This run uses the IHP SG13G2 PDK with a modified .lib file. The gates' delay, capacitance and power values were changed, so the results differ from those of the original IHP SG13G2. The other PDK files (.lef, .gds, wire RC) are unchanged.

===== config.mk =====
export PLATFORM = ihp-sg13g2
export DESIGN_NAME = iir_sos_cascade
export DESIGN_NICKNAME = d
export VERILOG_FILES = /design/src/rtl/iir_sos_pkg.sv /design/src/rtl/sos_mac.sv /design/src/rtl/iir_sos_cascade.sv
export SDC_FILE = /design/constraint.sdc
export NUM_CORES = 2
export LEC_CHECK = 0
export ABC_AREA = 1
export BUFFER_PORTS_ARGS = -buffer_cell sg13g2_buf_1
export CORE_ASPECT_RATIO = 0.7
export CORE_MARGIN = 22
export CORE_UTILIZATION = 35
export CTS_BUF_LIST = sg13g2_buf_2 sg13g2_buf_4 sg13g2_buf_8
export DETAILED_ROUTE_END_ITERATION = 8
export LIB_FILES = /design/modified/sg13g2_stdcell_typ_1p20V_25C.lib
export SKIP_CTS_REPAIR_TIMING = 1
export SYNTH_ARGS = -nofsm -noshare
export SYNTH_HDL_FRONTEND = slang
export SYNTH_HIERARCHICAL = 1
export SYNTH_SLANG_ARGS = --single-unit

===== constraint.sdc =====
create_clock -name clk -period 4.2 [get_ports clk]
set_clock_uncertainty 0.05 [all_clocks]
set_input_delay 1.26 -clock clk [delete_from_list [all_inputs] [get_ports clk]]
set_output_delay 1.26 -clock clk [all_outputs]
set_load 0.05 [all_outputs]

===== src/rtl/iir_sos_pkg.sv =====
// Shared definitions for the SOS cascade: coefficient slot layout,
// sequencer state encoding, accumulator control and the fixed-point
// round-and-saturate helper.
package iir_sos_pkg;

  // Coefficient slots within one section (address = stage*N_COEF + idx).
  localparam int IDX_B0   = 0;
  localparam int IDX_B1   = 1;
  localparam int IDX_B2   = 2;
  localparam int IDX_A1   = 3;
  localparam int IDX_A2   = 4;
  localparam int IDX_GAIN = 5;
  localparam int N_COEF   = 6;

  // One section is evaluated in seven steps: five MACs, a gain multiply, a store.
  typedef enum logic [2:0] {
    ST_IDLE,
    ST_MAC0,
    ST_MAC1,
    ST_MAC2,
    ST_MAC3,
    ST_MAC4,
    ST_GAIN,
    ST_STORE
  } iir_state_e;

  // Accumulator control: LOAD replaces the sum with the current product.
  typedef enum logic [1:0] {
    MAC_HOLD,
    MAC_LOAD,
    MAC_ADD,
    MAC_SUB
  } mac_op_e;

  // Round half up at bit 'frac', then clamp to a signed 'out_w'-bit range.
  // Works on 64-bit values so any accumulator up to 64 bits can be passed in;
  // callers cast the result down to their sample width.
  function automatic logic signed [63:0] round_sat(input logic signed [63:0] val,
                                                   input int frac,
                                                   input int out_w);
    logic signed [63:0] rnd;
    logic signed [63:0] hi;
    logic signed [63:0] lo;
    rnd = (val + (64'sd1 <<< (frac - 1))) >>> frac;
    hi  = (64'sd1 <<< (out_w - 1)) - 64'sd1;
    lo  = -hi - 64'sd1;
    if (rnd > hi) begin
      return hi;
    end else if (rnd < lo) begin
      return lo;
    end
    return rnd;
  endfunction

endpackage


===== src/rtl/sos_mac.sv =====
// Single signed multiplier feeding a wide accumulator. The rounded and
// saturated view of the accumulator is always available on rs_o; it is the
// section's pre-gain value after the MAC steps and the section output after
// the gain step.
module sos_mac
  import iir_sos_pkg::*;
#(
  parameter int DATA_SIZE = 24,
  parameter int COEF_SIZE = 22,
  parameter int COEF_FRAC = 18
) (
  input  logic                        clk,
  input  logic                        reset,
  input  mac_op_e                     op_i,
  input  logic signed [DATA_SIZE-1:0] a_i,
  input  logic signed [COEF_SIZE-1:0] b_i,
  output logic signed [DATA_SIZE-1:0] rs_o
);

  localparam int PROD_W = DATA_SIZE + COEF_SIZE;
  localparam int ACC_W  = DATA_SIZE + COEF_SIZE + 4;

  logic signed [PROD_W-1:0] prod;
  logic signed [ACC_W-1:0]  prod_ext;
  logic signed [ACC_W-1:0]  acc_q;
  logic signed [ACC_W-1:0]  acc_d;

  assign prod     = PROD_W'(a_i) * PROD_W'(b_i);
  assign prod_ext = ACC_W'(prod);
  assign rs_o     = DATA_SIZE'(round_sat(64'(acc_q), COEF_FRAC, DATA_SIZE));

  // Accumulator next value selected by the sequencer's control code.
  always_comb begin
    acc_d = acc_q;
    case (op_i)
      MAC_LOAD: acc_d = prod_ext;
      MAC_ADD:  acc_d = acc_q + prod_ext;
      MAC_SUB:  acc_d = acc_q - prod_ext;
      default:  acc_d = acc_q;
    endcase
  end

  // Accumulator register, cleared on reset.
  always_ff @(posedge clk) begin
    if (!reset) begin
      acc_q <= '0;
    end else begin
      acc_q <= acc_d;
    end
  end

endmodule


===== src/rtl/iir_sos_cascade.sv =====
// Cascade of second-order IIR sections sharing one multiplier. A sample
// accepted on sample_trig walks through every section in seven cycles each;
// the last section's output lands on data_out with a filter_done pulse.
// Handshake: sample_trig is honoured only while busy=0 (else overrun pulses
// the following cycle); busy rises at the accepting edge and falls at the
// edge that raises filter_done; data_out holds between filter_done pulses.
module iir_sos_cascade
  import iir_sos_pkg::*;
#(
  parameter int STAGES    = 2,
  parameter int DATA_SIZE = 24,
  parameter int COEF_SIZE = 22,
  parameter int COEF_FRAC = 18,
  localparam int ADDR_W   = $clog2(STAGES * 6)
) (
  input  logic                        clk,
  input  logic                        reset,
  input  logic signed [DATA_SIZE-1:0] data_in,
  input  logic                        sample_trig,
  input  logic                        cfg_we,
  input  logic [ADDR_W-1:0]           cfg_addr,
  input  logic signed [COEF_SIZE-1:0] cfg_data,
  output logic signed [DATA_SIZE-1:0] data_out,
  output logic                        filter_done,
  output logic                        busy,
  output logic                        overrun,
  output iir_state_e                  dbg_state
);

  localparam int NCOEF = STAGES * N_COEF;
  localparam int SW    = (STAGES > 1) ? $clog2(STAGES) : 1;
  localparam logic signed [COEF_SIZE-1:0] COEF_ONE = COEF_SIZE'(64'd1 << COEF_FRAC);

  iir_state_e state_q, state_d;
  logic [SW-1:0] stage_q, stage_d;

  logic signed [COEF_SIZE-1:0] coef_q [NCOEF];
  logic signed [DATA_SIZE-1:0] x1_q [STAGES];
  logic signed [DATA_SIZE-1:0] x2_q [STAGES];
  logic signed [DATA_SIZE-1:0] y1_q [STAGES];
  logic signed [DATA_SIZE-1:0] y2_q [STAGES];
  logic signed [DATA_SIZE-1:0] in_q;
  logic signed [DATA_SIZE-1:0] data_out_q;
  logic                        done_q;
  logic                        overrun_q;

  logic                        busy_w;
  logic                        last_stage;
  logic signed [DATA_SIZE-1:0] x_cur;
  logic signed [DATA_SIZE-1:0] mac_a;
  logic signed [DATA_SIZE-1:0] mac_rs;
  logic signed [COEF_SIZE-1:0] coef_rd;
  logic [ADDR_W-1:0]           rd_addr;
  int                          coef_idx;
  mac_op_e                     mac_op;

  assign busy_w      = (state_q != ST_IDLE);
  assign last_stage  = (stage_q == SW'(STAGES - 1));
  assign busy        = busy_w;
  assign data_out    = data_out_q;
  assign filter_done = done_q;
  assign overrun     = overrun_q;
  assign dbg_state   = state_q;

  // Section input: the latched sample for stage 0, otherwise the previous
  // section's most recent output (its y1 right after its store).
  always_comb begin
    x_cur = in_q;
    if (stage_q != '0) begin
      x_cur = y1_q[stage_q - SW'(1)];
    end
  end

  // Sequencer state and current section index.
  always_ff @(posedge clk) begin
    if (!reset) begin
      state_q <= ST_IDLE;
      stage_q <= '0;
    end else begin
      state_q <= state_d;
      stage_q <= stage_d;
    end
  end

  // Next state plus per-step multiplier operand and accumulator control.
  always_comb begin
    state_d  = state_q;
    stage_d  = stage_q;
    mac_op   = MAC_HOLD;
    mac_a    = '0;
    coef_idx = IDX_B0;
    case (state_q)
      ST_IDLE: begin
        if (sample_trig) begin
          state_d = ST_MAC0;
          stage_d = '0;
        end
      end
      ST_MAC0: begin
        mac_op = MAC_LOAD; mac_a = x_cur; coef_idx = IDX_B0; state_d = ST_MAC1;
      end
      ST_MAC1: begin
        mac_op = MAC_ADD; mac_a = x1_q[stage_q]; coef_idx = IDX_B1; state_d = ST_MAC2;
      end
      ST_MAC2: begin
        mac_op = MAC_ADD; mac_a = x2_q[stage_q]; coef_idx = IDX_B2; state_d = ST_MAC3;
      end
      ST_MAC3: begin
        mac_op = MAC_SUB; mac_a = y1_q[stage_q]; coef_idx = IDX_A1; state_d = ST_MAC4;
      end
      ST_MAC4: begin
        mac_op = MAC_SUB; mac_a = y2_q[stage_q]; coef_idx = IDX_A2; state_d = ST_GAIN;
      end
      ST_GAIN: begin
        // rs is the rounded section sum v; scale it by the section gain.
        mac_op = MAC_LOAD; mac_a = mac_rs; coef_idx = IDX_GAIN; state_d = ST_STORE;
      end
      ST_STORE: begin
        if (last_stage) begin
          state_d = ST_IDLE;
        end else begin
          stage_d = stage_q + SW'(1);
          state_d = ST_MAC0;
        end
      end
      default: state_d = ST_IDLE;
    endcase
  end

  assign rd_addr = ADDR_W'(32'(stage_q) * N_COEF + coef_idx);
  assign coef_rd = coef_q[rd_addr];

  sos_mac #(
    .DATA_SIZE(DATA_SIZE),
    .COEF_SIZE(COEF_SIZE),
    .COEF_FRAC(COEF_FRAC)
  ) u_mac (
    .clk   (clk),
    .reset (reset),
    .op_i  (mac_op),
    .a_i   (mac_a),
    .b_i   (coef_rd),
    .rs_o  (mac_rs)
  );

  // Coefficient bank: passthrough defaults, writable only while idle.
  always_ff @(posedge clk) begin
    if (!reset) begin
      for (int k = 0; k < NCOEF; k++) begin
        coef_q[k] <= (((k % N_COEF) == IDX_B0) || ((k % N_COEF) == IDX_GAIN)) ? COEF_ONE : '0;
      end
    end else if (cfg_we && !busy_w && (32'(cfg_addr) < NCOEF)) begin
      coef_q[cfg_addr] <= cfg_data;
    end
  end

  // Sample latch, per-section history, output register and status pulses.
  always_ff @(posedge clk) begin
    if (!reset) begin
      in_q       <= '0;
      data_out_q <= '0;
      done_q     <= 1'b0;
      overrun_q  <= 1'b0;
      for (int s = 0; s < STAGES; s++) begin
        x1_q[s] <= '0;
        x2_q[s] <= '0;
        y1_q[s] <= '0;
        y2_q[s] <= '0;
      end
    end else begin
      done_q    <= 1'b0;
      overrun_q <= sample_trig && busy_w;
      if ((state_q == ST_IDLE) && sample_trig) begin
        in_q <= data_in;
      end
      if (state_q == ST_STORE) begin
        x2_q[stage_q] <= x1_q[stage_q];
        x1_q[stage_q] <= x_cur;
        y2_q[stage_q] <= y1_q[stage_q];
        y1_q[stage_q] <= mac_rs;
        if (last_stage) begin
          data_out_q <= mac_rs;
          done_q     <= 1'b1;
        end
      end
    end
  end

endmodule


===== ihp-sg13g2_excerpts/config.mk =====
# Excerpt of ihp-sg13g2/config.mk
# The design's config.mk overrides what is set with ?=.
export DONT_USE_CELLS += \
sg13g2_lgcp_1 \
sg13g2_sighold \
sg13g2_slgcp_1 \
sg13g2_dfrbp_2
export IO_PLACER_V ?= Metal2
export IO_PLACER_H ?= Metal3
export CORE_MARGIN ?= 17.5
export PLACE_DENSITY ?= 0.65
export MIN_ROUTING_LAYER    ?= Metal2
export MAX_ROUTING_LAYER    ?= Metal5

===== ihp-sg13g2_excerpts/tech.lef =====
# Excerpt of ihp-sg13g2/lef/sg13g2_tech.lef
LAYER Metal2
  TYPE ROUTING ;
  DIRECTION VERTICAL ;
  PITCH 0.48 ;
  WIDTH 0.20 ;
END Metal2
LAYER Metal3
  TYPE ROUTING ;
  DIRECTION HORIZONTAL ;
  PITCH 0.42 ;
  WIDTH 0.20 ;
END Metal3
LAYER Metal4
  TYPE ROUTING ;
  DIRECTION VERTICAL ;
  PITCH 0.48 ;
  WIDTH 0.20 ;
END Metal4
LAYER Metal5
  TYPE ROUTING ;
  DIRECTION HORIZONTAL ;
  PITCH 0.42 ;
  WIDTH 0.20 ;
END Metal5
# Excerpt of ihp-sg13g2/lef/sg13g2_stdcell.lef
SITE CoreSite
  CLASS CORE ;
  SIZE 0.48 BY 3.78 ;
END CoreSite

===== ihp-sg13g2_excerpts/setRC.tcl =====
# Excerpt of ihp-sg13g2/setRC.tcl
# Resistance in kohm and capacitance in pF, per um of wire. Final timing uses extracted values instead.
set_layer_rc -layer Metal2 -resistance 2.53519E-03 -capacitance 1.69121E-04
set_layer_rc -layer Metal3 -resistance 1.54329E-03 -capacitance 1.82832E-04
set_layer_rc -layer Metal4 -resistance 6.31424E-04 -capacitance 1.66454E-04
set_layer_rc -layer Metal5 -resistance 6.84051E-04 -capacitance 8.57431E-05
set_wire_rc -signal -resistance 2.07259E-03 -capacitance 1.73072E-04
set_wire_rc -clock -resistance 2.48603E-03 -capacitance 1.44812E-04

===== ihp-sg13g2_excerpts/modified/cells.lib =====
/* modified .lib (not the original values) */
/* Excerpt of the modified library that the flow read. Cells: for some kinds of gate, the type with
   the most instances after synthesis. It also covers part of the worst setup path after layout.
   Some of that path's arcs have their delay table, with only the index points near the path's slews
   and loads. Further tables are examples, with their first few index points only. Everything else
   is left out. */
/* /design/modified/sg13g2_stdcell_typ_1p20V_25C.lib (modified) */
library (sg13g2_stdcell_typ_1p20V_25C) {
  delay_model : table_lookup;
  capacitive_load_unit (1,pf);
  leakage_power_unit : "1pW";
  time_unit : "1ns";
  voltage_unit : "1V";
  input_threshold_pct_fall : 50;
  input_threshold_pct_rise : 50;
  nom_voltage : 1.2;
  output_threshold_pct_fall : 50;
  output_threshold_pct_rise : 50;
  slew_lower_threshold_pct_fall : 20;
  slew_lower_threshold_pct_rise : 20;
  slew_upper_threshold_pct_fall : 80;
  slew_upper_threshold_pct_rise : 80;
  power_lut_template (POWER_7x7ds1) {
    variable_1 : input_transition_time;
    variable_2 : total_output_net_capacitance;
  }
  lu_table_template (TIMING_DELAY_7x7ds1) {
    variable_1 : input_net_transition;
    variable_2 : total_output_net_capacitance;
  }
  power_lut_template (passive_POWER_7x1ds1) {
    variable_1 : input_transition_time;
  }
  cell (sg13g2_a21oi_1) {
    area : 9.072;
    cell_leakage_power : 176.295;
    pin (Y) {
      direction : "output";
      function : "!((A1*A2)+B1)";
      max_capacitance : 0.3;
      timing () {
        related_pin : "A1";
        timing_sense : negative_unate;
        timing_type : combinational;
        cell_rise (TIMING_DELAY_7x7ds1) {
          index_1 ("0.0186, 0.0966, 0.174");
          index_2 ("0.001, 0.0234, 0.039");
          values ( \
            "0.0469102, 0.178703, 0.268736", \
            "0.0726478, 0.211162, 0.301619", \
            "0.0867366, 0.238452, 0.33006" \
          );
        }
      }
    }
    pin (A1) {
      direction : "input";
      capacitance : 0.00286322;
    }
    pin (A2) {
      direction : "input";
      capacitance : 0.00289702;
    }
    pin (B1) {
      direction : "input";
      capacitance : 0.00273438;
    }
  }
  cell (sg13g2_and2_1) {
    area : 9.072;
    cell_leakage_power : 140.362;
    pin (X) {
      direction : "output";
      function : "(A*B)";
      max_capacitance : 0.3;
      timing () {
        related_pin : "A";
        timing_sense : positive_unate;
        timing_type : combinational;
        cell_rise (TIMING_DELAY_7x7ds1) {
          index_1 ("0.0186, 0.0966");
          index_2 ("0.001, 0.0234, 0.039");
          values ( \
            "0.0430934, 0.0878033, 0.11621", \
            "0.0640167, 0.109359, 0.137717" \
          );
        }
      }
    }
    pin (A) {
      direction : "input";
      capacitance : 0.00251713;
    }
    pin (B) {
      direction : "input";
      capacitance : 0.00251076;
    }
  }
  cell (sg13g2_buf_1) {
    area : 7.2576;
    cell_leakage_power : 165.475;
    pin (X) {
      direction : "output";
      function : "A";
      max_capacitance : 0.3;
      timing () {
        related_pin : "A";
        timing_sense : positive_unate;
        timing_type : combinational;
        cell_rise (TIMING_DELAY_7x7ds1) {
          index_1 ("0.0186, 0.0966");
          index_2 ("0.001, 0.0234");
          values ( \
            "0.0392637, 0.0910989", \
            "0.0655497, 0.11789" \
          );
        }
      }
    }
    pin (A) {
      direction : "input";
      capacitance : 0.00210495;
    }
  }
  cell (sg13g2_dfrbpq_1) {
    area : 48.9888;
    cell_leakage_power : 607.514;
    pin (Q) {
      direction : "output";
      function : "IQ";
      max_capacitance : 0.3;
      timing () {
        related_pin : "CLK";
        timing_sense : non_unate;
        timing_type : rising_edge;
        cell_rise (TIMING_DELAY_7x7ds1) {
          index_1 ("0.0186, 0.0966");
          index_2 ("0.001, 0.0234");
          values ( \
            "0.135991, 0.192754", \
            "0.168678, 0.225941" \
          );
        }
      }
    }
    pin (CLK) {
      direction : "input";
      capacitance : 0.00249271;
      internal_power () {
        rise_power (passive_POWER_7x1ds1) {
          index_1 ("0.0186, 0.0966");
          values ( \
            "0.0187796, 0.0181228" \
          );
        }
      }
    }
    pin (D) {
      direction : "input";
      capacitance : 0.00127766;
    }
    pin (RESET_B) {
      direction : "input";
      capacitance : 0.00457799;
    }
    ff (IQ,IQN) {
      clear : "RESET_B'";
      clocked_on : "CLK";
      next_state : "D";
    }
  }
  cell (sg13g2_inv_1) {
    area : 5.4432;
    cell_leakage_power : 95.1348;
    pin (Y) {
      direction : "output";
      function : "!(A)";
      max_capacitance : 0.3;
    }
    pin (A) {
      direction : "input";
      capacitance : 0.0025807;
    }
  }
  cell (sg13g2_inv_2) {
    area : 7.2576;
    pin (Y) {
      direction : "output";
      function : "!(A)";
      max_capacitance : 0.6;
      timing () {
        related_pin : "A";
        timing_sense : negative_unate;
        timing_type : combinational;
        cell_fall (TIMING_DELAY_7x7ds1) {
          index_1 ("0.0186, 0.0966");
          index_2 ("0.001, 0.0468, 0.078");
          values ( \
            "0.0157455, 0.0652169, 0.096602", \
            "0.0311385, 0.106697, 0.141086" \
          );
        }
      }
    }
    pin (A) {
      direction : "input";
      capacitance : 0.00510739;
    }
  }
  cell (sg13g2_mux2_1) {
    area : 18.144;
    cell_leakage_power : 307.924;
    pin (X) {
      direction : "output";
      function : "(!S*A0)+(S*A1)";
      max_capacitance : 0.3;
      timing () {
        related_pin : "A0";
        timing_sense : positive_unate;
        timing_type : combinational;
        cell_rise (TIMING_DELAY_7x7ds1) {
          index_1 ("0.0186, 0.0966, 0.174");
          index_2 ("0.001, 0.0234");
          values ( \
            "0.0513233, 0.0972002", \
            "0.0743939, 0.120487", \
            "0.0900933, 0.136767" \
          );
        }
      }
    }
    pin (A0) {
      direction : "input";
      capacitance : 0.00183516;
    }
    pin (A1) {
      direction : "input";
      capacitance : 0.00190384;
    }
    pin (S) {
      direction : "input";
      capacitance : 0.0033332;
    }
  }
  cell (sg13g2_nand2_1) {
    area : 7.2576;
    cell_leakage_power : 101.557;
    pin (Y) {
      direction : "output";
      function : "!(A*B)";
      max_capacitance : 0.3;
      internal_power () {
        related_pin : "B";
        rise_power (POWER_7x7ds1) {
          index_1 ("0.0186, 0.0966");
          index_2 ("0.001, 0.0234, 0.039");
          values ( \
            "0.00389384, 0.00418836, 0.00413909", \
            "0.00358932, 0.00391662, 0.00392699" \
          );
        }
      }
    }
    pin (A) {
      direction : "input";
      capacitance : 0.00190471;
    }
    pin (B) {
      direction : "input";
      capacitance : 0.00196556;
    }
  }
  cell (sg13g2_nand2_2) {
    area : 10.8864;
    pin (Y) {
      direction : "output";
      function : "!(A*B)";
      max_capacitance : 0.6;
      timing () {
        related_pin : "B";
        timing_sense : negative_unate;
        timing_type : combinational;
        cell_fall (TIMING_DELAY_7x7ds1) {
          index_1 ("0.0186, 0.0966");
          index_2 ("0.001, 0.0468, 0.078");
          values ( \
            "0.0231425, 0.0918976, 0.137777", \
            "0.0395753, 0.117406, 0.163779" \
          );
        }
      }
    }
    pin (A) {
      direction : "input";
      capacitance : 0.00369047;
    }
    pin (B) {
      direction : "input";
      capacitance : 0.00377067;
    }
  }
  cell (sg13g2_nor2_1) {
    area : 7.2576;
    cell_leakage_power : 92.0451;
    pin (Y) {
      direction : "output";
      function : "!(A+B)";
      max_capacitance : 0.3;
    }
    pin (A) {
      direction : "input";
      capacitance : 0.00264539;
    }
    pin (B) {
      direction : "input";
      capacitance : 0.00253958;
    }
  }
  cell (sg13g2_nor2_2) {
    area : 10.8864;
    pin (Y) {
      direction : "output";
      function : "!(A+B)";
      max_capacitance : 0.3;
      timing () {
        related_pin : "A";
        timing_sense : negative_unate;
        timing_type : combinational;
        cell_rise (TIMING_DELAY_7x7ds1) {
          index_1 ("0.0186, 0.0966");
          index_2 ("0.001, 0.0234");
          values ( \
            "0.0232428, 0.0626598", \
            "0.0370096, 0.0807698" \
          );
        }
      }
      timing () {
        related_pin : "B";
        timing_sense : negative_unate;
        timing_type : combinational;
        cell_rise (TIMING_DELAY_7x7ds1) {
          index_1 ("0.0186, 0.0966");
          index_2 ("0.001, 0.0234");
          values ( \
            "0.0183259, 0.0585971", \
            "0.0304351, 0.0786128" \
          );
        }
      }
    }
    pin (A) {
      direction : "input";
      capacitance : 0.00504889;
    }
    pin (B) {
      direction : "input";
      capacitance : 0.00487576;
    }
  }
  cell (sg13g2_nor2b_2) {
    area : 12.7008;
    pin (Y) {
      direction : "output";
      function : "!(A+!B_N)";
      max_capacitance : 0.6;
      timing () {
        related_pin : "A";
        timing_sense : negative_unate;
        timing_type : combinational;
        cell_rise (TIMING_DELAY_7x7ds1) {
          index_1 ("0.0186, 0.0966");
          index_2 ("0.001, 0.0468");
          values ( \
            "0.0181259, 0.0984816", \
            "0.0302701, 0.119323" \
          );
        }
      }
    }
    pin (A) {
      direction : "input";
      capacitance : 0.00493434;
    }
    pin (B_N) {
      direction : "input";
      capacitance : 0.00233201;
    }
  }
  cell (sg13g2_nor4_2) {
    area : 21.7728;
    pin (Y) {
      direction : "output";
      function : "!(A+B+C+D)";
      max_capacitance : 0.6;
      timing () {
        related_pin : "D";
        timing_sense : negative_unate;
        timing_type : combinational;
        cell_fall (TIMING_DELAY_7x7ds1) {
          index_1 ("0.0186, 0.0966, 0.174");
          index_2 ("0.001, 0.0468");
          values ( \
            "0.0139128, 0.0449246", \
            "0.0278958, 0.0725399", \
            "0.0351831, 0.0932442" \
          );
        }
      }
    }
    pin (A) {
      direction : "input";
      capacitance : 0.00501023;
    }
    pin (B) {
      direction : "input";
      capacitance : 0.00497393;
    }
    pin (C) {
      direction : "input";
      capacitance : 0.00493469;
    }
    pin (D) {
      direction : "input";
      capacitance : 0.00481455;
    }
  }
  cell (sg13g2_o21ai_1) {
    area : 9.072;
    cell_leakage_power : 238.083;
    pin (Y) {
      direction : "output";
      function : "!((A1+A2)*B1)";
      max_capacitance : 0.3;
      timing () {
        related_pin : "A1";
        timing_sense : negative_unate;
        timing_type : combinational;
        cell_rise (TIMING_DELAY_7x7ds1) {
          index_1 ("0.0186, 0.0966, 0.174");
          index_2 ("0.001, 0.0234, 0.039");
          values ( \
            "0.070852, 0.237045, 0.350843", \
            "0.101069, 0.271394, 0.385492", \
            "0.120717, 0.300791, 0.415307" \
          );
        }
      }
    }
    pin (A1) {
      direction : "input";
      capacitance : 0.0028321;
    }
    pin (A2) {
      direction : "input";
      capacitance : 0.0028061;
    }
    pin (B1) {
      direction : "input";
      capacitance : 0.00269609;
    }
  }
  cell (sg13g2_or2_1) {
    area : 9.072;
    cell_leakage_power : 227.492;
    pin (X) {
      direction : "output";
      function : "(A+B)";
      max_capacitance : 0.3;
      timing () {
        related_pin : "A";
        timing_sense : positive_unate;
        timing_type : combinational;
        cell_rise (TIMING_DELAY_7x7ds1) {
          index_1 ("0.0186, 0.0966, 0.174");
          index_2 ("0.001, 0.0234, 0.039");
          values ( \
            "0.037202, 0.0807451, 0.109411", \
            "0.0617301, 0.105618, 0.134319", \
            "0.077548, 0.12201, 0.150684" \
          );
        }
      }
    }
    pin (A) {
      direction : "input";
      capacitance : 0.0017775;
    }
    pin (B) {
      direction : "input";
      capacitance : 0.00165393;
    }
  }
  cell (sg13g2_tiehi) {
    area : 7.2576;
    cell_leakage_power : 94.0671;
    pin (L_HI) {
      direction : "output";
      function : "1";
    }
  }
  cell (sg13g2_xor2_1) {
    area : 14.5152;
    cell_leakage_power : 231.021;
    pin (X) {
      direction : "output";
      function : "(A^B)";
      max_capacitance : 0.3;
      timing () {
        related_pin : "A";
        timing_sense : non_unate;
        timing_type : combinational;
        cell_rise (TIMING_DELAY_7x7ds1) {
          index_1 ("0.0186, 0.0966");
          index_2 ("0.001, 0.0234");
          values ( \
            "0.0328867, 0.106774", \
            "0.0489102, 0.12531" \
          );
        }
      }
      internal_power () {
        related_pin : "B";
        rise_power (POWER_7x7ds1) {
          index_1 ("0.0186, 0.0966, 0.174");
          index_2 ("0.001, 0.0234, 0.039");
          values ( \
            "0.0111323, 0.0104764, 0.0101373", \
            "0.0100406, 0.00995363, 0.00973452", \
            "0.00979676, 0.00982993, 0.00966913" \
          );
        }
      }
    }
    pin (A) {
      direction : "input";
      capacitance : 0.00390678;
    }
    pin (B) {
      direction : "input";
      capacitance : 0.00349221;
    }
  }
}

(results with the modified .lib)
* After elaboration in Yosys (flattened, before gate mapping)
Memories as Yosys holds them, arrays and structs flattened. A register that Yosys moved wholly into a read port is not among the register bits.
Cells that the tools add are included.
** Storage, ports and cells
- Register bits :: 104
- Latch bits :: 0
- Memory bits (writable) :: 456
- Bits in read-only memories :: 0
- Input port bits :: 54
- Word-level logic and storage cells :: 101
- Memories kept :: 5
** Memory list
- coef_q :: depth 12, bits a word 22, rd ports 1, clocked after Yosys merged registers in 0, write ports 12, line iir_sos_cascade.sv:37 : logic signed [COEF_SIZE-1:0] coef_q [NCOEF];
- x1_q :: depth 2, bits a word 24, rd ports 1, clocked after Yosys merged registers in 1, write ports 2, line iir_sos_cascade.sv:38 : logic signed [DATA_SIZE-1:0] x1_q [STAGES];
- x2_q :: depth 2, bits a word 24, rd ports 1, clocked after Yosys merged registers in 1, write ports 2, line iir_sos_cascade.sv:39 : logic signed [DATA_SIZE-1:0] x2_q [STAGES];
- y1_q :: depth 2, bits a word 24, rd ports 2, clocked after Yosys merged registers in 1, write ports 2, line iir_sos_cascade.sv:40 : logic signed [DATA_SIZE-1:0] y1_q [STAGES];
- y2_q :: depth 2, bits a word 24, rd ports 1, clocked after Yosys merged registers in 1, write ports 2, line iir_sos_cascade.sv:41 : logic signed [DATA_SIZE-1:0] y2_q [STAGES];
** Operators by class
- $add $sub $neg :: 6
- Multiply operators :: 2
- Div/mod/pow operators :: 0
- Order comparisons :: 3
- Eq/ne operators :: 11
- Shifts and indexed selects :: 0
- Mux-type cells :: 47
- Bitwise logic cells :: 0
- Reduce and logical (&&, ||, !) cells :: 20
** Operators by type and width (number)
- two-way mux 24 bit :: 8
- one-hot mux 50 bit (3 select lines) :: 1
- one-hot mux 24 bit (6 select lines) :: 1
- OR reduction 24 bit :: 4
- adder 50 x 19 -> 51 bit (second input constant) :: 1
- adder 50 x 46 -> 50 bit :: 1
- subtractor 50 x 46 -> 50 bit :: 1
- multiplier 24 x 22 -> 46 bit :: 1
- greater-than comparator 33 x 24 -> 1 bit (second input constant) :: 1
- < comparator 33 x 24 -> 1 bit (second input constant) :: 1
- two-way mux 1 bit :: 30
- one-hot mux 3 bit (8 select lines) :: 1
- two-way mux 22 bit :: 1
- OR reduction 22 bit :: 1
- one-hot mux 3 bit (5 select lines) :: 1
- equality test 3 bit (second input constant) :: 4
- equality test 3 x 2 -> 1 bit (second input constant) :: 2
- one-hot mux 2 bit (3 select lines) :: 1
- AND reduction 2 bit :: 3
- nonzero test 3 bit :: 2
- OR reduction 2 bit :: 3
- adder 4 bit :: 1
- equality test 2 bit (second input constant) :: 2
- logical AND 1 bit :: 4
- 13 further kinds :: 13

* Depth between registers and ports, before layout
- Word-level depth :: 9
- Gate-level depth with buffers :: 111
- Mapped depth without buffers :: 105

* By module
The synthesis kept the hierarchy.
** By module, submodules not included
- sos_mac :: instances 1, cells an instance 4703, area each 50064.3 µm²
- iir_sos_cascade :: instances 1, cells an instance 3130, area each 47765.5 µm²

* Worst setup path before layout
Ideal clock, no wire load.
- Kind :: reg-to-reg
- Start point :: register u_mac.acc_q[18]
- End point :: register u_mac.acc_q[48]
- Library setup time :: 99 ps
- Arrival time :: 4345 ps
- Data required time :: 4051 ps
- Setup slack :: -294 ps
- Cell stages (with the launch flop) :: 97
- Path buffers :: 8
- Clock period less this slack :: 4494 ps
- Cell sequence :: dfrbpq_1 buf_4 nand2_1 nor2b_1 nand2_1 nor2_1 inv_1 nor2_1 inv_1 nor3_1 nand2_1 nor2_1 inv_1 nor2_1 inv_1 nor3_1 nand4_1 buf_1 (+61 left out) nand2_2 nand2_2 xnor2_1 nand2b_1 buf_8 nand2_2 nor2_2 nor2b_2 nor2b_2 nor2b_2 nor2b_1 nor2b_2 nor2b_2 nor4_2 nor3_1 nor3_2 nor2b_2 nor2b_2
** On the way
- Cells in the longest elaborated chain, start to end :: 9
** RTL lines
- start: declaration :: line sos_mac.sv:25 : logic signed [ACC_W-1:0] acc_q;
- start signal: assignment :: line sos_mac.sv:46 : acc_q <= '0;
- start signal: assignment :: line sos_mac.sv:48 : acc_q <= acc_d;
- adder 50 x 19 -> 51 bit * :: line iir_sos_pkg.sv:44 : rnd = (val + (64'sd1 <<< (frac - 1))) >>> frac;
- < comparator 33 x 24 -> 1 bit :: line iir_sos_pkg.sv:49 : end else if (rnd < lo) begin
- two-way mux 1 bit :: line iir_sos_pkg.sv:49
- two-way mux 1 bit :: line iir_sos_pkg.sv:47 : if (rnd > hi) begin
- two-way mux 24 bit * :: line iir_sos_pkg.sv:52 : return rnd;
- named net mac_rs[4] :: line iir_sos_cascade.sv:51 : logic signed [DATA_SIZE-1:0] mac_rs;
- one-hot mux 24 bit (6 select lines) * :: line iir_sos_cascade.sv:92 : case (state_q)
- named net mac_a[4] :: line iir_sos_cascade.sv:50 : logic signed [DATA_SIZE-1:0] mac_a;
- multiplier 24 x 22 -> 46 bit * :: line sos_mac.sv:28 : assign prod = PROD_W'(a_i) * PROD_W'(b_i);
- subtractor 50 x 46 -> 50 bit / adder 50 x 46 -> 50 bit (equally long branches) :: line sos_mac.sv:38, sos_mac.sv:37
- one-hot mux 50 bit (3 select lines) * :: line sos_mac.sv:35 : case (op_i)
The timed path passes the listed nets; every way through them passes the cells marked *.
A chain may end at the register's enable or synchronous reset.

* Final worst setup path
- Start point :: register u_mac.acc_q[17]
- End point :: register u_mac.acc_q[48]
Same word-level chain as after synthesis.

* The excerpt's cells in the synthesized netlist
** Cells by type
- nand2_1 :: number 1416, total area 10276.8 µm²
- nor2_1 :: number 934, total area 6778.6 µm²
- o21ai_1 :: number 734, total area 6658.8 µm²
- inv_1 :: number 723, total area 3935.4 µm²
- xor2_1 :: number 657, total area 9536.5 µm²
- dfrbpq_1 :: number 561, total area 27482.7 µm²
- a21oi_1 :: number 303, total area 2748.8 µm²
- buf_1 :: number 122, total area 885.4 µm²
- and2_1 :: number 112, total area 1016.1 µm²
- nor2_2 :: number 72, total area 783.8 µm²
- nand2_2 :: number 68, total area 740.3 µm²
- nor2b_2 :: number 56, total area 711.2 µm²
- inv_2 :: number 22, total area 159.7 µm²
- or2_1 :: number 8, total area 72.6 µm²
- nor4_2 :: number 5, total area 108.9 µm²
- mux2_1 :: number 3, total area 54.4 µm²
- tiehi :: number 2, total area 14.5 µm²
- types not in the excerpt (23) :: number 2035, total area 25865.3 µm²
- total :: number 7833, total area 97829.8 µm²

* Worst setup path after layout, arc by arc
Extracted parasitics: loads include the wires, and delays are computed at the effective capacitance, not at the whole load.
** Start of the path
- Kind :: reg-to-reg
- Launch clock arrival :: 0.2997 ns
** Arc by arc
- dfrbpq_1 :: arc CLK -> Q, transitions rise -> rise, wire delay to the input 0.0000 ns, slew at the input 0.0259 ns, fanout 2, output load 0.0089 pF, arc delay 0.1592 ns, arrival at the output 0.4589 ns
- nand2_2 :: arc B -> Y, transitions rise -> fall, wire delay to the input 0.0001 ns, slew at the input 0.0401 ns, fanout 2, output load 0.0090 pF, arc delay 0.0400 ns, arrival at the output 0.4990 ns
- nor2b_2 :: arc A -> Y, transitions fall -> rise, wire delay to the input 0.0001 ns, slew at the input 0.0277 ns, fanout 2, output load 0.0073 pF, arc delay 0.0306 ns, arrival at the output 0.5298 ns
- nand2_2 :: arc A -> Y, transitions rise -> fall, wire delay to the input 0.0000 ns, slew at the input 0.0282 ns, fanout 2, output load 0.0096 pF, arc delay 0.0342 ns, arrival at the output 0.5640 ns
- nor2_2 :: arc A -> Y, transitions fall -> rise, wire delay to the input 0.0002 ns, slew at the input 0.0282 ns, fanout 2, output load 0.0091 pF, arc delay 0.0394 ns, arrival at the output 0.6036 ns
- inv_2 :: arc A -> Y, transitions rise -> fall, wire delay to the input 0.0001 ns, slew at the input 0.0324 ns, fanout 1, output load 0.0060 pF, arc delay 0.0244 ns, arrival at the output 0.6281 ns
- nor2_2 :: arc B -> Y, transitions fall -> rise, wire delay to the input 0.0000 ns, slew at the input 0.0158 ns, fanout 2, output load 0.0091 pF, arc delay 0.0324 ns, arrival at the output 0.6605 ns
- inv_2 :: arc A -> Y, transitions rise -> fall, wire delay to the input 0.0001 ns, slew at the input 0.0324 ns, fanout 2, output load 0.0090 pF, arc delay 0.0280 ns, arrival at the output 0.6885 ns
- nor3_2 :: arc C -> Y, transitions fall -> rise, wire delay to the input 0.0000 ns, slew at the input 0.0196 ns, fanout 2, output load 0.0086 pF, arc delay 0.0478 ns, arrival at the output 0.7364 ns
- nand2_2 :: arc A -> Y, transitions rise -> fall, wire delay to the input 0.0001 ns, slew at the input 0.0521 ns, fanout 2, output load 0.0090 pF, arc delay 0.0386 ns, arrival at the output 0.7750 ns
- nor2_2 :: arc B -> Y, transitions fall -> rise, wire delay to the input 0.0000 ns, slew at the input 0.0298 ns, fanout 2, output load 0.0083 pF, arc delay 0.0335 ns, arrival at the output 0.8086 ns
- inv_2 :: arc A -> Y, transitions rise -> fall, wire delay to the input 0.0000 ns, slew at the input 0.0306 ns, fanout 1, output load 0.0074 pF, arc delay 0.0255 ns, arrival at the output 0.8342 ns
- (+74 left out)
- nor2b_2 :: arc A -> Y, transitions fall -> rise, wire delay to the input 0.0000 ns, slew at the input 0.0178 ns, fanout 3, output load 0.0128 pF, arc delay 0.0386 ns, arrival at the output 4.6840 ns
- nor2b_2 :: arc A -> Y, transitions rise -> fall, wire delay to the input 0.0001 ns, slew at the input 0.0404 ns, fanout 1, output load 0.0058 pF, arc delay 0.0190 ns, arrival at the output 4.7031 ns
- nor2b_2 :: arc A -> Y, transitions fall -> rise, wire delay to the input 0.0001 ns, slew at the input 0.0156 ns, fanout 3, output load 0.0144 pF, arc delay 0.0409 ns, arrival at the output 4.7441 ns
- nor2b_2 :: arc A -> Y, transitions rise -> fall, wire delay to the input 0.0002 ns, slew at the input 0.0440 ns, fanout 1, output load 0.0076 pF, arc delay 0.0210 ns, arrival at the output 4.7653 ns
- nor2b_2 :: arc A -> Y, transitions fall -> rise, wire delay to the input 0.0001 ns, slew at the input 0.0171 ns, fanout 2, output load 0.0110 pF, arc delay 0.0354 ns, arrival at the output 4.8007 ns
- nor2b_2 :: arc A -> Y, transitions rise -> fall, wire delay to the input 0.0001 ns, slew at the input 0.0363 ns, fanout 2, output load 0.0092 pF, arc delay 0.0210 ns, arrival at the output 4.8218 ns
- nor2b_2 :: arc A -> Y, transitions fall -> rise, wire delay to the input 0.0000 ns, slew at the input 0.0185 ns, fanout 3, output load 0.0156 pF, arc delay 0.0436 ns, arrival at the output 4.8655 ns
- nor4_2 :: arc D -> Y, transitions rise -> fall, wire delay to the input 0.0001 ns, slew at the input 0.0468 ns, fanout 2, output load 0.0063 pF, arc delay 0.0232 ns, arrival at the output 4.8888 ns
- nor3_1 :: arc C -> Y, transitions fall -> rise, wire delay to the input 0.0000 ns, slew at the input 0.0232 ns, fanout 1, output load 0.0062 pF, arc delay 0.0609 ns, arrival at the output 4.9497 ns
- nor3_2 :: arc B -> Y, transitions rise -> fall, wire delay to the input 0.0000 ns, slew at the input 0.0683 ns, fanout 1, output load 0.0054 pF, arc delay 0.0292 ns, arrival at the output 4.9789 ns
- nor2b_2 :: arc A -> Y, transitions fall -> rise, wire delay to the input 0.0000 ns, slew at the input 0.0301 ns, fanout 1, output load 0.0066 pF, arc delay 0.0298 ns, arrival at the output 5.0088 ns
- nor2b_2 :: arc A -> Y, transitions rise -> fall, wire delay to the input 0.0001 ns, slew at the input 0.0269 ns, fanout 1, output load 0.0029 pF, arc delay 0.0145 ns, arrival at the output 5.0233 ns
** End of the path
- Arrival time :: 5.0233 ns
- Data required time :: 4.3577 ns
- Setup slack :: -0.6656 ns

(results with the modified .lib)
==> key figures <==
CTS
  – Max Root-Sink Buffers: 3
  – CTS tree: built
  – H-Tree Depth: 4
  – CTS Root Cell: buf_8
  – Clock Latency Late Sink: 310 ps
  – Clock sink total: 561
  – Clk slew on worst S/H paths: about 30 ps
  – Inserted Clock Buffers: just under 90

Drt
  – WL Metal2: 108000 um
  – Metal4 wire length: ~11000 um
  – DRT antenna net count: 0
  – Total routed wirelength: 240000 um
  – Via density: approximately 5.4
  – Metal3 routed WL: ~120000 um
  – DRC Markers: 0
  – Wire per inst: 23.9 um
  – DRT Pass-1 Iters: 6
  – Initial DRC Count: between 2000 and 3000
  – Via count: ~54000

Place
  – Port bufs: just over 80
  – Setup WS pre-CTS: -862 ps
  – Placer Congestion: around 0.49
  – Dpl cell area: 0.111 mm2
  – Placed Instances: around 9900
  – DP HPWL: between 200000 and 250000 um

Timing
  – Max-fanout violation count: 1
  – Actual slew at the worst max-slew pin: between 400 and 500 ps
  – Setup slack after layout: -666 ps
  – Period minus WS final: slightly below 5000 ps
  – Finish-stage setup viols: 24
  – Period utilisation layout: 116%
  – RSZ-0062 raised after global routing: yes
  – Final Max Slew Viols: 0
  – Final Hold Fails: 0
  – Fmax: 206 MHz
  – Max-slew headroom: between 80 and 90%

Logic synthesis
  – Count leader, synth: nand2_1
  – #FFs+latches synth: approximately 560
  – Seq/Total Area, Yosys: between 20% and 30%
  – Mean Syn Cell Area: 12.5 um2
  – Synth cell count leaders: nand2_1 (1416), nor2_1 (934), o21ai_1 (734)
  – Synth unique cells: 40
  – Synth warn: 7
  – Post-synth top area share: between 20% and 30%
  – Leading area contributor after synthesis: dfrbpq_1
  – Top FF cell, synth: dfrbpq_1
  – Top post-synthesis cells by area: dfrbpq_1 (28%), nand2_1 (11%), xor2_1 (9.7%)
  – Cell Area, Synth: approximately 0.098 mm2
  – Mapped Cells: about 8000

Outcome
  – Status: finished, violations left
  – Failing checks: fanout limit, setup timing

Power
  – Internal: around 0.018 W
  – Clk pwr share: about 14%
  – Switch Pwr: about 0.0046 W
  – Sw frac: 20.1%
  – PwrDens: 200 mW/mm2
  – Sequential Power Share: between 50% and 60%
  – Pleak: about 17000 nW
  – Power share of the combinational group: between 20% and 30%
  – Worst VDD drop: roughly 0.013 V

Floorplan
  – Placement Rows: 116
  – Die area: roughly 0.33 mm2
  – Die height: around 490 um
  – # Taps: 0
  – Core area: around 0.28 mm2
  – I/O pins: 84
  – Chip width: approximately 680 um
  – Initial Util: about a third

Worst setup path
  – CP Capture Type: flip-flop
  – Crit start category: flip-flop
  – WS Path Type: reg2reg
  – WP data arrival: 5020 ps
  – Critical path's largest stage delay: 160 ps
  – Crit-path most repeated cell: nor2_2
  – CP required: about 4400 ps
  – CP max stage cell: dfrbpq_1
  – Worst Path Max Fanout: 6

Final layout
  – Multi-input gate area: 0.0595 mm2
  – Finished Layout Cells: approximately 10000
  – Design Area, Final: roughly 0.11 mm2
  – Antenna fix cells: 0
  – Filler cell count: roughly 18000
  – FF+latch area: between 0.02 and 0.03 mm2
  – Syn-to-layout area delta: 17.0%
  – Final net count: a little over 10000
  – Ratio of cells with drive above 1 in the final layout: about 7.5%

GRT
  – Wire length of the first global-routing pass: about 360000 um
  – Initial antenna violation count: 2
  – GRT Total Usage: 9.20%
  – Largest net degree at the start of global routing: 17
  – Vias in the first global route: approximately 55000
  – GRT overflow: 0

Hold path
  – Worst Hold Class: reg2reg

Job
  – Max-cap violations: 0
-- kinds of logic after synthesis --
| logic type | share of synthesized area (%) |
|---|---|
| simple gates | 28.0 |
| mux | 0.0556 |
| compound gates | 13.0 |
| other cells | 0.0148 |
| xor+xnor | 19.3 |
| flops | 28.1 |
| buf+inv | 11.6 |
-- per-stage QoR --
| step | total power, W | hold WS (ps) | util (%) | TNS [ps] |
|---|---|---|---|---|
| 2_1_floorplan | 0.0175 | 170 | - | -585 |
| 3_3_place_gp | 0.0191 | 178 | 40.0 | -13210 |
| 3_5_place_dp | 0.0192 | 181 | 40.0 | -16560 |
| 4_1_cts | 0.0225 | 188 | 40.9 | -17140 |
| 5_1_grt | 0.0236 | 196 | 41.3 | -26080 |
| 6_report | 0.0229 | 186 | 41.3 | -11390 |
-- power groups by stage --
stage / sequential, W / combinational [W] / clock [W]
floorplan: 0.0129 / 0.00464 / 0
global placement: 0.0129 / 0.00622 / 0
detailed placement: 0.0129 / 0.00633 / 0
CTS: 0.0128 / 0.00635 / 0.00332
global route: 0.0128 / 0.00730 / 0.00352
finish: 0.0128 / 0.00674 / 0.00331
-- final timing paths --
| kind | start | endpoint | slack (ps) | depth (start not counted) |
|---|---|---|---|---|
| min reg2reg | coef_q[8][6] | coef_q[8][6] | 190 | 2 |
| max | u_mac/acc_q[17] | u_mac/acc_q[48] | -670 | 97 |
| max reg2reg | u_mac/acc_q[17] | u_mac/acc_q[48] | -670 | 97 |
| min | coef_q[8][6] | coef_q[8][6] | 190 | 2 |
-- worst max-delay path, delay by kind of cell (launching register included) --
family	cells	cell delay [ps]
flip-flops	1	160
AO/OA/AOI/OAI	6	580
buffers and inverters	18	850
AND/OR/NAND/NOR	60	2250
XOR/XNOR	13	830
-- sequential cells by signal, summed over array words and instances (netlist names), named ones only --
signal / flops
coef_q: 264
u_mac/acc_q: 50
x1_q: 48
x2_q: 48
y1_q: 48
y2_q: 48
data_out: 24
in_q: 24
dbg_state: 3
filter_done: 1
last_stage: 1
overrun: 1
-- metal layers --
layer	track usage, %	share of wire [%]	vias to the layer above
Metal3	17.1	50	1477
Metal4	0.390	4.4	44
Metal1	-	-	28800
Metal2	19.4	45	24100
Metal5	0.00818	0.17	-
-- placed cells by master (no fill, tap or decap), drive strengths merged --
master / count
inv: 784
nand4: 10
tiehi: 561
mux2: 3
nand2b: 114
buf: 2103
a21oi: 309
a221oi: 9
nand2: 1484
nor3: 70
nor4: 8
xor2: 657
nor2: 1006
o21ai: 734
or2: 9
nor2b: 307
nand3: 288
and2: 112
a21o: 100
nand3b: 8
a22oi: 165
xnor2: 643
dfrbpq: 561
-- area by class of cell --
| type | count | share of cell area, % |
|---|---|---|
| Clock buffer | 98 | 2.02 |
| Clock inverter | 5 | 0.0380 |
| Inverter | 779 | 3.99 |
| Multi-Input combinational cell | 6036 | 52.0 |
| Sequential cell | 561 | 24.0 |
| Tie cell | 561 | 3.56 |
| Timing Repair Buffer | 2005 | 14.4 |
Note: power is estimated with default switching activity, not from simulation.
